`config.mk`:
```
export PLATFORM = asap7
export DESIGN_NAME = aram_arbiter
export DESIGN_NICKNAME = d
export VERILOG_FILES = /design/src/rtl/aram_arbiter.sv
export SDC_FILE = /design/constraint.sdc
export NUM_CORES = 1
export LEC_CHECK = 0
export BUFFER_PORTS_ARGS = -buffer_cell BUFx2_ASAP7_75t_R
export CORE_MARGIN = 2
export CORE_UTILIZATION = 54
export CORNER = BC
export CTS_BUF_LIST = BUFx4_ASAP7_75t_R
export DETAILED_ROUTE_END_ITERATION = 10
export GPL_ROUTABILITY_DRIVEN = 0
export PLACE_DENSITY = 0.87
export SYNTH_ARGS = -nofsm -noshare
export SYNTH_HDL_FRONTEND = slang
export SYNTH_SLANG_ARGS = --single-unit
```
`constraint.sdc`:
```
# times in ps, capacitances in fF
create_clock -name clock -period 340 [get_ports clock]
set_input_delay 51 -clock clock [delete_from_list [all_inputs] [get_ports clock]]
set_output_delay 51 -clock clock [all_outputs]
set_load 3 [all_outputs]
```
`src/rtl/aram_arbiter.sv`:
```
// Two-port (CPU/DSP) arbiter for the shared audio RAM; memory-side outputs are registered.
// ARAM_ARBITER_ROUND_ROBIN_EN selects alternating priority on collisions; default is DSP-first fixed priority.
module aram_arbiter #(
    parameter int ADDR_W = 16,
    parameter int DATA_W = 8
) (
    input  logic              clock,
    input  logic              reset,
    input  logic              cpu_req,
    input  logic [ADDR_W-1:0] cpu_addr,
    input  logic              cpu_we,
    input  logic [DATA_W-1:0] cpu_wdata,
    output logic              cpu_ack,
    output logic [DATA_W-1:0] cpu_rdata,
    output logic              cpu_rvalid,
    input  logic              dsp_req,
    input  logic [ADDR_W-1:0] dsp_addr,
    input  logic              dsp_we,
    input  logic [DATA_W-1:0] dsp_wdata,
    output logic              dsp_ack,
    output logic [DATA_W-1:0] dsp_rdata,
    output logic              dsp_rvalid,
    output logic [ADDR_W-1:0] mem_addr,
    output logic [DATA_W-1:0] mem_wdata,
    output logic              mem_we,
    input  logic [DATA_W-1:0] mem_rdata
);

    // Handshake: req is held until ack; a request is eligible only outside its own ack cycle.
    // ack pulses for the single cycle the access sits on the memory port; a read's rvalid pulses one cycle later.
    logic cpu_elig;
    logic dsp_elig;
    logic dsp_first;
    logic grant_cpu;
    logic grant_dsp;
    logic cpu_rd_pend;
    logic dsp_rd_pend;

`ifdef ARAM_ARBITER_ROUND_ROBIN_EN
    typedef enum logic {
        GRANT_CPU = 1'b0,
        GRANT_DSP = 1'b1
    } grant_t;

    grant_t last_grant;
    grant_t last_grant_next;

    always_ff @(posedge clock) begin
        if (reset) begin
            last_grant <= GRANT_CPU;
        end else begin
            last_grant <= last_grant_next;
        end
    end

    always_comb begin
        last_grant_next = last_grant;
        if (grant_dsp) begin
            last_grant_next = GRANT_DSP;
        end else if (grant_cpu) begin
            last_grant_next = GRANT_CPU;
        end
    end

    assign dsp_first = (last_grant == GRANT_CPU);
`else
    assign dsp_first = 1'b1;
`endif

    always_comb begin
        cpu_elig  = cpu_req & ~cpu_ack;
        dsp_elig  = dsp_req & ~dsp_ack;
        grant_dsp = dsp_elig & (dsp_first | ~cpu_elig);
        grant_cpu = cpu_elig & ~grant_dsp;
    end

    always_ff @(posedge clock) begin
        if (reset) begin
            cpu_ack     <= 1'b0;
            dsp_ack     <= 1'b0;
            cpu_rd_pend <= 1'b0;
            dsp_rd_pend <= 1'b0;
            cpu_rvalid  <= 1'b0;
            dsp_rvalid  <= 1'b0;
            cpu_rdata   <= '0;
            dsp_rdata   <= '0;
            mem_we      <= 1'b0;
            mem_addr    <= '0;
            mem_wdata   <= '0;
        end else begin
            cpu_ack     <= grant_cpu;
            dsp_ack     <= grant_dsp;
            cpu_rd_pend <= grant_cpu & ~cpu_we;
            dsp_rd_pend <= grant_dsp & ~dsp_we;
            mem_we      <= 1'b0;
            if (grant_dsp) begin
                mem_addr  <= dsp_addr;
                mem_wdata <= dsp_wdata;
                mem_we    <= dsp_we;
            end else if (grant_cpu) begin
                mem_addr  <= cpu_addr;
                mem_wdata <= cpu_wdata;
                mem_we    <= cpu_we;
            end
            // RAM data for the address issued last cycle is valid now
            cpu_rvalid <= cpu_rd_pend;
            dsp_rvalid <= dsp_rd_pend;
            if (cpu_rd_pend) begin
                cpu_rdata <= mem_rdata;
            end
            if (dsp_rd_pend) begin
                dsp_rdata <= mem_rdata;
            end
        end
    end

endmodule
```
==> results of run 1 <==
-- power breakdown --
part           total (mW)  switching (mW)  internal, mW
logic               0.109          0.0514        0.0573
clock network       0.116          0.0655        0.0502
registers           0.238          0.0126         0.226
total               0.463           0.129         0.333
-- worst max-delay path: stages, from the launching register on --
cell	delay (ps)
DFFHQNx1	60
BUFx3	35
INVx1	10
BUFx2	18
-- cell usage after synthesis --
library cell / n / area [um2]
AND2x2: 1 / 0.08748
AND3x1: 24 / 2.100
AND4x2: 1 / 0.1166
AO21x1: 24 / 2.100
AO22x2: 1 / 0.1458
AOI22x1: 1 / 0.1458
BUFx12f: 2 / 0.5249
BUFx2: 10 / 0.7290
BUFx3: 5 / 0.4374
BUFx4f: 1 / 0.1166
BUFx6f: 3 / 0.4374
DFFHQNx1: 47 / 13.71
INVx1: 48 / 2.100
NAND2x1: 40 / 3.499
NAND2x2: 1 / 0.1458
NOR2x1: 3 / 0.2624
OA211x2: 40 / 4.666
OR3x1: 1 / 0.08748
-- per-stage QoR --
step	util (%)	setup WS, ps	instances
after floorplan	-	190.0	253
after global placement	70.26	128.2	395
after detailed placement	70.26	126.5	395
after CTS	71.67	120.2	403
after global routing	71.67	113.7	403
final	71.67	119.9	403
-- path summary, 6_finish.rpt --
kind	startpoint	end	slack (ps)	cells after the start
worst max-delay path	dsp_ack	dsp_ack	120	3
worst min-delay path	reset	cpu_rvalid	17	2
worst max register to register	dsp_ack	mem_we	136	4
worst min register to register	cpu_ack	cpu_ack	47	1
-- state kept, by name, summed over array words and instances (netlist names) --
register and flops:
cpu_ack 1, cpu_rd_pend 1, cpu_rdata 8, cpu_rvalid 1, dsp_ack 1, dsp_rd_pend 1, dsp_rdata 8, dsp_rvalid 1
mem_addr 16, mem_wdata 8, mem_we 1
-- cell families after synthesis --
| kind of cell | synth area share [%] |
|---|---|
| and+or+nand+nor | 20.06 |
| buffers and inverters | 13.83 |
| AOI/OAI and AO/OA | 22.47 |
| DFF | 43.64 |
-- final cells by class --
type,count,area share (%)
Sequential cell,47,34.70
Clock buffer,7,1.809
Inverter,48,5.316
Multi-Input combinational cell,137,33.81
Clock inverter,1,0.1477
Timing Repair Buffer,109,20.23
Tap cell,54,3.987
-- layer usage --
metal  vias to the layer above  global-route usage (%)  routed length, um
M1                        1014                       -                  -
M2                        1146                   12.09                263
M3                         160                   12.45                317
M4                          72                   3.904                 86
M5                           0                   4.130                 80
M6                           0                       0                  0
M7                           -                       0                  0
==> reports/metrics.cfg, run 1 <==
[status]
status=complete, no violations

[worst_hold_path]
hp-class=in -> reg

[detailed_routing]
ant_nets=0
drt_first_pass_iters=3
drt-total-wl_um=748
drc=0
num_vias=2392
via_per_inst=5.935
drt_iter0_markers=88
wl_per_cell_um=1.856

[cells_and_area]
syn_to_final_growth_pct=25.77
fill_cells=316
final_common_cell=BUFx2
diodes=0
final_cell_mix=BUFx2, INVx1, DFFHQNx1
multi_input_area_um2=13.36
finalInstanceArea_um2=39.50
fin_nets=410
drive_gt1_share_pct=46.13
regArea_um2=13.71

[clocking]
cts-hold-fix-buffers=0
cts_root_buf=BUFx4
cts_tree=done
clockBufferDepth=2
clk_latency_ps=43
h-tree-depth=2
clkSinkCount=47
post-cts-setup-buffers=0
cts_resized=0
path_clk_slew_ps=19
cts-buffers-inserted=5

[worst_setup_path]
criticalPathCategory=reg -> out
critPathLaunchType=flip-flop
critPathMaxFanout=18
setup.worst_path.end_class=output port
crit_arrival_ps=169
cp.required_ps=289

[die]
io_pins=107
die_h_um=11.63
rows=27
initial_core_util_pct=56.98
die_w_um=11.63
fp.dieArea_um2=135.2
coreArea_um2=55.11

[power]
ir_drop_mv=2.104
powerDensity_nw_per_um2=11720
fin_total_pwr_mw=0.4630
leakagePower_nw=23.36

[global_routing]
gr-total-overflow=0
grt_first_pass_wirelength_mm=1.134
grt_max_degree=42
grt_pass1_vias=2358
gr-usage-all-layers_pct=6.600

[yosys]
synthCells=253
ys_ff_latch=47
yosysUniqueCellTypes=18
yosys_warnings=1
synth_seq_area_share_pct=43.64
synth_fp_nets=315
synth_area_per_cell_um2=0.1241
synth_area_um2=31.41

[run]
maxCapViolCount=0

[sta]
slew_headroom_pct=51.27
final_hold_viol_count=0
skew_ps=2.320
fmax_mhz=4543
finalSetupViolCount=0
fin_crit_ps=220.1
worst_pin_slew_ps=155.9
worst_hold_slack_ps=17.27
finalCritPeriodShare_pct=64.74
setup-tns-final_ps=0
rsz0062_at_grt=false
drv_slew=0

[placed_design]
io_buffers=106
place.detailed.hpwl_um=600.1
place_area_um2=38.72

(Power assumes the default switching activity.)
==> inputs of run 2 (changes only) <==
--- a/config.mk
+++ b/config.mk
@@ -5,14 +5,15 @@
 export SDC_FILE = /design/constraint.sdc
 export NUM_CORES = 1
 export LEC_CHECK = 0
+export ABC_AREA = 1
 export BUFFER_PORTS_ARGS = -buffer_cell BUFx2_ASAP7_75t_R
 export CORE_MARGIN = 2
-export CORE_UTILIZATION = 54
+export CORE_UTILIZATION = 52
 export CORNER = BC
 export CTS_BUF_LIST = BUFx4_ASAP7_75t_R
 export DETAILED_ROUTE_END_ITERATION = 10
 export GPL_ROUTABILITY_DRIVEN = 0
-export PLACE_DENSITY = 0.87
+export PLACE_DENSITY = 0.81
 export SYNTH_ARGS = -nofsm -noshare
 export SYNTH_HDL_FRONTEND = slang
 export SYNTH_SLANG_ARGS = --single-unit
==> constraint.sdc (replaced) <==
# times in ps, capacitances in fF
create_clock -name clock -period 207 [get_ports clock]
set_input_delay 31.05 -clock clock [delete_from_list [all_inputs] [get_ports clock]]
set_output_delay 31.05 -clock clock [all_outputs]
set_load 3 [all_outputs]
==> run 2 against run 1 <==
Against the previous run: critical path type is now reg -> reg; sequential share of layout area down 5.7 points; global-route usage down 0.37 points; critical path depth up 2; first-iteration DRC count up 24%; utilization down 5.1 points; combinational power up 100%; worst hold slack worse by 13 ps; area after synthesis up 21%; critical endpoint is now mem_addr[5]; synthesized cell count up 30%.
==> reports/metrics.cfg, run 2 <==
[sta]
slew_headroom_pct=65.33  ; +14 points
finalSetupViolCount=0  ; unchanged
drv_slew=0  ; unchanged
skew_ps=2.734  ; +0.4143 ps
finalCritPeriodShare_pct=77.33
fmax_mhz=6247
worst_pin_slew_ps=110.9  ; -45.01 ps
setup-tns-final_ps=0  ; unchanged
rsz0062_at_grt=false
final_hold_viol_count=0  ; unchanged
fin_crit_ps=160.1

[die]
io_pins=107  ; unchanged
die_h_um=12.57  ; +8.1%
rows=31  ; +15%
fp.dieArea_um2=157.9  ; +17%
die_w_um=12.57  ; +8.1%
initial_core_util_pct=53.77  ; -3.2 points
coreArea_um2=70.96  ; +29%

[detailed_routing]
m3_length_um=356  ; +12%
drt_first_pass_iters=6  ; +3
via_per_inst=5.660  ; -4.6%
wl_per_cell_um=1.658  ; -11%
wl_m4_um=103  ; +20%
ant_nets=0  ; unchanged
drt-total-wl_um=814  ; +8.8%
wl_m2_um=292  ; +11%
num_vias=2779  ; +16%
drt_iter0_markers=109  ; +24%
drc=0  ; unchanged

[worst_setup_path]
critPathMaxFanout=25  ; +7
r2r_start=dsp_ack
cp.required_ps=238  ; -51 ps
setup.worst_path.end_class=flip-flop
reg2reg_to=mem_addr[5]
crit_arrival_ps=192  ; +22 ps
critPathLaunchType=flip-flop
ff2ff_path_depth=5  ; +1
rrSetupSlack_ps=47  ; -89 ps
critPathCapture=mem_addr[5]
criticalPathCategory=reg -> reg
critPathLaunch=dsp_ack

[yosys]
synth_common_cells=INVx1, NAND2x1, DFFHQNx1, OAI21x1, AOI21x1
synthAdderAreaFrac_pct=0  ; unchanged
yosys-top-cells-area=DFFHQNx1, NAND2x1, INVx1
synth_area_per_cell_um2=0.1163  ; -6.3%
yosys_warnings=1  ; unchanged
synthCells=328  ; +30%
synth-simple-area-share_pct=26.40  ; +6.3 points
synth_ff_type=DFFHQNx1
synth_compound_area_share_pct=20.25  ; -2.2 points
synth_fp_nets=390  ; +24%
yosysTopAreaCell=DFFHQNx1
synth_seq_area_share_pct=35.92  ; -7.7 points
yosysUniqueCellTypes=16  ; -2
yosysTopAreaCellShare_pct=35.92  ; -7.7 points
synth_comb_area_leader=simple AND/OR/NAND/NOR gates
yosysMostFrequentCell=INVx1
synthXorXnorAreaFrac_pct=0  ; unchanged
async_flop_share_pct=0  ; unchanged
synth_area_um2=38.16  ; +21%
ys_ff_latch=47  ; unchanged

[cells_and_area]
fin_nets=490  ; +20%
final_cell_mix=BUFx2, INVx1, NAND2x1
finalInstanceArea_um2=47.25  ; +20%
largest-register=mem_addr
largest_reg_flops=16  ; unchanged
final_common_cell=BUFx2
regArea_um2=13.71  ; unchanged
drive_gt1_share_pct=32.87  ; -13 points
diodes=0  ; unchanged
fill_cells=387  ; +22%
syn_to_final_growth_pct=23.84
multi_input_area_um2=17.86  ; +34%

[global_routing]
gr-usage-all-layers_pct=6.227  ; -0.37 points
grt_max_degree=29  ; -31%
gr-total-overflow=0  ; unchanged
grt_first_pass_wirelength_mm=1.311  ; +16%
grt_pass1_vias=2743  ; +16%

[power]
leakagePower_nw=26.29  ; +13%
combPwrFrac_pct=27.3  ; +3.8 points
power_frac_seq_pct=47.1  ; -4.4 points
p_clk_share_pct=25.6  ; +0.6 points
fin_total_pwr_mw=0.8051  ; +74%
p_int_mw=0.5281  ; +58%
powerDensity_nw_per_um2=17040  ; +45%
ir_drop_mv=5.470  ; +160%
power_switching_mw=0.2770  ; +110%
switching_share_pct=34.41  ; +6.4 points

[clocking]
h-tree-depth=2  ; unchanged
path_clk_slew_ps=23  ; +4 ps
cts_tree=done
clk_latency_ps=44  ; +2 ps
clockBufferDepth=2  ; unchanged
cts-buffers-inserted=5  ; unchanged
cts_root_buf=BUFx4
clkSinkCount=47  ; unchanged
post-cts-setup-buffers=0  ; unchanged

[worst_hold_path]
hp-class=in -> reg

[placed_design]
io_buffers=106  ; unchanged
place.detailed.hpwl_um=661.2  ; +10%
place_area_um2=45.99  ; +19%

[run]
maxCapViolCount=0  ; unchanged

[status]
status=complete, no violations

-- run 2: cell types whose count changed in the layout (fill, tap and decap cells not counted), moves of 2 or more --
cell | previous run | this run
AO21x1 | 24 | 0
BUFx2 | 106 | 109
OA211x2 | 40 | 16
AND3x1 | 24 | 0
BUFx6f | 0 | 3
OAI21x1 | 0 | 27
BUFx4 | 7 | 5
NOR2x1 | 3 | 7
AOI21x1 | 0 | 22
INVx1 | 48 | 96
NAND3x1 | 0 | 21
NAND2x1 | 40 | 67
-- run 2: power groups by stage --
| stage | Combinational (mW) | Clock [mW] | Sequential, mW |
|---|---|---|---|
| after floorplan | 0.169 | 0 | 0.389 |
| after global placement | 0.218 | 0 | 0.393 |
| after detailed placement | 0.220 | 0 | 0.393 |
| after CTS | 0.222 | 0.208 | 0.380 |
| after global routing | 0.231 | 0.218 | 0.381 |
| final | 0.220 | 0.206 | 0.380 |
-- run 2: layout make-up --
type	count	area share, %
multi-input combinational	163	37.80
sequential	47	29.00
timing repair buffer	114	18.11
inverter	97	9.040
tap	62	3.826
clock inverter	3	1.142
clock buffer	5	1.080
-- run 2: critical path: stages (launching register included) --
cell	delay, ps
DFFHQNx1	50
NAND2x2	20
INVx3	27
NAND2x1	20
NAND2x1	9
AOI21x1	9
-- run 2: layer usage --
| metal | vias to the layer above | global-route usage (%) | part of all wire (%) |
|---|---|---|---|
| M3 | 171 | 11.85 | 44 |
| M2 | 1374 | 12.08 | 36 |
| M4 | 65 | 3.948 | 13 |
| M1 | 1169 | - | - |
| M6 | 0 | 0 | 0 |
| M7 | - | 0 | 0 |
| M5 | 0 | 2.664 | 7.5 |
-- run 2: cell families after synthesis --
group | after synthesis
AND/OR/NAND/NOR | 97
AO/OA/AOI/OAI | 66
buffers and inverters | 118
flip-flops | 47
-- run 2: worst min-delay path by stage --
stage / end / slack [ps] / start / cells past startpoint
final: dsp_rd_pend / 4 / dsp_we / 3
after global routing: dsp_rdata[7] / 2 / mem_rdata[7] / 2
after CTS: dsp_rd_pend / 3 / dsp_we / 3
after detailed placement: dsp_rd_pend / 41 / dsp_we / 2
after global placement: dsp_rd_pend / 41 / dsp_we / 2
after floorplan: cpu_rd_pend / 27 / cpu_we / 1
-- run 2: what timing repair did --
item                                    4_1_cts  5_1_grt
endpoints found under the setup margin        0        0
gates resized for setup                       0        0
hold buffers                                  3        0
endpoints found under the hold margin         5        0
-- run 2: per-stage QoR --
| stage | utilization (%) | hold WS [ps] | instances | worst slack [ps] |
|---|---|---|---|---|
| 6_report | 66.59 | 4.133 | 491 | 46.92 |
| 4_1_cts | 66.59 | 3.059 | 491 | 47.62 |
| 2_1_floorplan | - | 27.45 | 328 | 67.18 |
| 5_1_grt | 66.59 | 1.962 | 491 | 36.78 |
| 3_5_place_dp | 64.80 | 41.34 | 480 | 46.33 |
| 3_3_place_gp | 64.80 | 41.17 | 480 | 48.31 |
==> inputs of run 3 (changes only) <==
==> constraint.sdc (replaced) <==
# times in ps, capacitances in fF
create_clock -name clock -period 155 [get_ports clock]
set_input_delay 23.25 -clock clock [delete_from_list [all_inputs] [get_ports clock]]
set_output_delay 23.25 -clock clock [all_outputs]
set_load 3 [all_outputs]
==> run 3 against run 2 <==
Against the previous run: the flow now finishes with violations (setup timing); worst hold slack lost 3.2 ps; final cell count increased by 4.1%; sequential power is 32% higher; largest power group unchanged.
==> reports/metrics.cfg, run 3 (synthesis results as in run 2) <==
[status]
status=finished with violations
violations=setup timing

[global_routing]
grt_first_pass_wirelength_mm=1.313  ; +0.15%
grt_max_degree=33  ; +14%
gr-usage-all-layers_pct=6.247  ; +0.020 points
grt_pass1_vias=2784  ; +1.5%
gr-total-overflow=0  ; unchanged

[detailed_routing]
m3_length_um=373  ; +4.8%
drt-total-wl_um=833  ; +2.3%
drt_iter0_markers=56  ; -49%
wl_per_cell_um=1.630  ; -1.7%
via_per_inst=5.558  ; -1.8%
drt_first_pass_iters=4  ; -2
num_vias=2840  ; +2.2%
ant_nets=0  ; unchanged
wl_m2_um=285  ; -2.4%
drc=0  ; unchanged
wl_m4_um=111  ; +7.8%

[sta]
finalSetupViolCount=5  ; +5
rsz0062_at_grt=false
worst_pin_slew_ps=77.07  ; -33.86 ps
fin_crit_ps=157.1  ; -3.015 ps
setup_ws_ps=-2.060  ; -48.99 ps
drv_slew=0  ; unchanged
fmax_mhz=6367  ; +1.9%
slew_headroom_pct=75.91  ; +11 points
skew_ps=2.786  ; +0.05193 ps
setup-tns-final_ps=-6.352  ; -6.352 ps
final_hold_viol_count=0  ; unchanged
finalCritPeriodShare_pct=101.3  ; +24 points

[die]
io_pins=107  ; unchanged
fp.dieArea_um2=157.9  ; unchanged
rows=31  ; unchanged
die_w_um=12.57  ; unchanged
die_h_um=12.57  ; unchanged
coreArea_um2=70.96  ; unchanged
initial_core_util_pct=53.77  ; unchanged

[clocking]
cts-buffers-inserted=5  ; unchanged
clk_latency_ps=44  ; about the same
path_clk_slew_ps=23  ; about the same
clkSinkCount=47  ; unchanged
clockBufferDepth=2  ; unchanged
h-tree-depth=2  ; unchanged
cts_root_buf=BUFx4
cts_tree=done

[worst_setup_path]
slowest_stage=DFFHQNx1
max_stage_delay_ps=46  ; -4 ps
crit_arrival_ps=199  ; +8 ps
cp.required_ps=197  ; -41 ps
rrSetupSlack_ps=-2  ; -49 ps
critPathMaxFanout=32  ; +28%
criticalPathCategory=reg -> reg
critPathLaunchType=flip-flop
path_cells=NAND2x2 > BUFx24 > OAI21x1 > NAND2x1 > AOI21x1
ff2ff_path_depth=5  ; unchanged
setup.worst_path.end_class=flip-flop
r2r_start=dsp_ack
critPathLaunch=dsp_ack
reg2reg_to=mem_addr[8]

[placed_design]
io_buffers=106  ; unchanged
place.detailed.hpwl_um=667.7  ; +0.98%
place_ws_ps=6.552  ; -39.78 ps

[worst_hold_path]
hp-class=in -> reg
min_from=cpu_wdata[7]
min_to=mem_wdata[7]
holdPathStages=5  ; +2

[cells_and_area]
largest-register=mem_addr
largest_reg_flops=16  ; unchanged
drive_gt1_share_pct=36.08  ; +3.2 points
syn_to_final_growth_pct=28.85
diodes=0  ; unchanged
fin_nets=510  ; +4.1%
fill_cells=389  ; +0.52%
final_common_cell=BUFx2
final_cell_mix=BUFx2, INVx1, NAND2x1

[run]
maxCapViolCount=0  ; unchanged

[power]
ir_drop_mv=6.164  ; +13%
powerDensity_nw_per_um2=22300  ; +31%
leakagePower_nw=28.24  ; +7.4%
fin_total_pwr_mw=1.096  ; +36%

run 3: cell types whose count changed in the layout (fill, tap and decap cells not counted), sizes merged:
cell     change
INV          +1
CKINVDC      -1
BUF         +20
run 3: cell type report:
type	count	area, um2	area share [%]
multi-input combinational	163	17.86	36.33
sequential	47	13.71	27.88
timing repair buffer	134	10.61	21.59
inverter	97	4.316	8.778
tap	62	1.808	3.677
clock buffer	5	0.5103	1.038
clock inverter	3	0.3499	0.7117
run 3: how the worst max path moves through the flow:
stage,to,slack (ps),cells after the start
2_1_floorplan,mem_addr[0],15,6
4_1_cts,dsp_ack,0.8,3
5_1_grt,dsp_ack,0.02,3
3_5_place_dp,mem_addr[15],7,6
3_3_place_gp,mem_addr[5],10,5
6_report,mem_addr[8],-2,5
run 3: worst max-delay path: cells and delay by family, from the launching register on:
family                 cells  cell delay, ps
buffers and inverters      1              26
and+or+nand+nor            2              34
DFF                        1              46
AOI/OAI and AO/OA          2              25
run 3: where the power goes:
part | internal [mW] | switching (mW) | total [mW]
Clock | 0.0973 | 0.179 | 0.276
Sequential | 0.490 | 0.0122 | 0.503
Combinational | 0.133 | 0.184 | 0.317
Total | 0.721 | 0.375 | 1.10
run 3: timing repair:
action / in CTS / in global routing
endpoints found under the hold margin: 21 / 0
endpoints found under the setup margin: 1 / 19
setup buffers: 0 / 1
gates resized for setup: 1 / 3
hold buffers: 15 / 0
run 3: layer usage:
metal	vias to the layer above	track usage [%]	part of all wire (%)
M1	1209	-	-
M2	1402	11.48	34
M3	168	11.83	45
M4	61	4.438	13
M5	0	3.016	7.4
M6	0	0	0
M7	-	0	0
run 3: per-stage QoR:
stage	cells	util [%]	hold WS (ps)	instance area, um2
finish	511	69.28	0.9382	49.16
global route	511	69.28	1.040	49.16
CTS	510	69.10	0.3622	49.03
detailed placement	487	66.32	33.64	47.06
global placement	487	66.32	33.38	47.06
floorplan	328	-	19.65	38.16
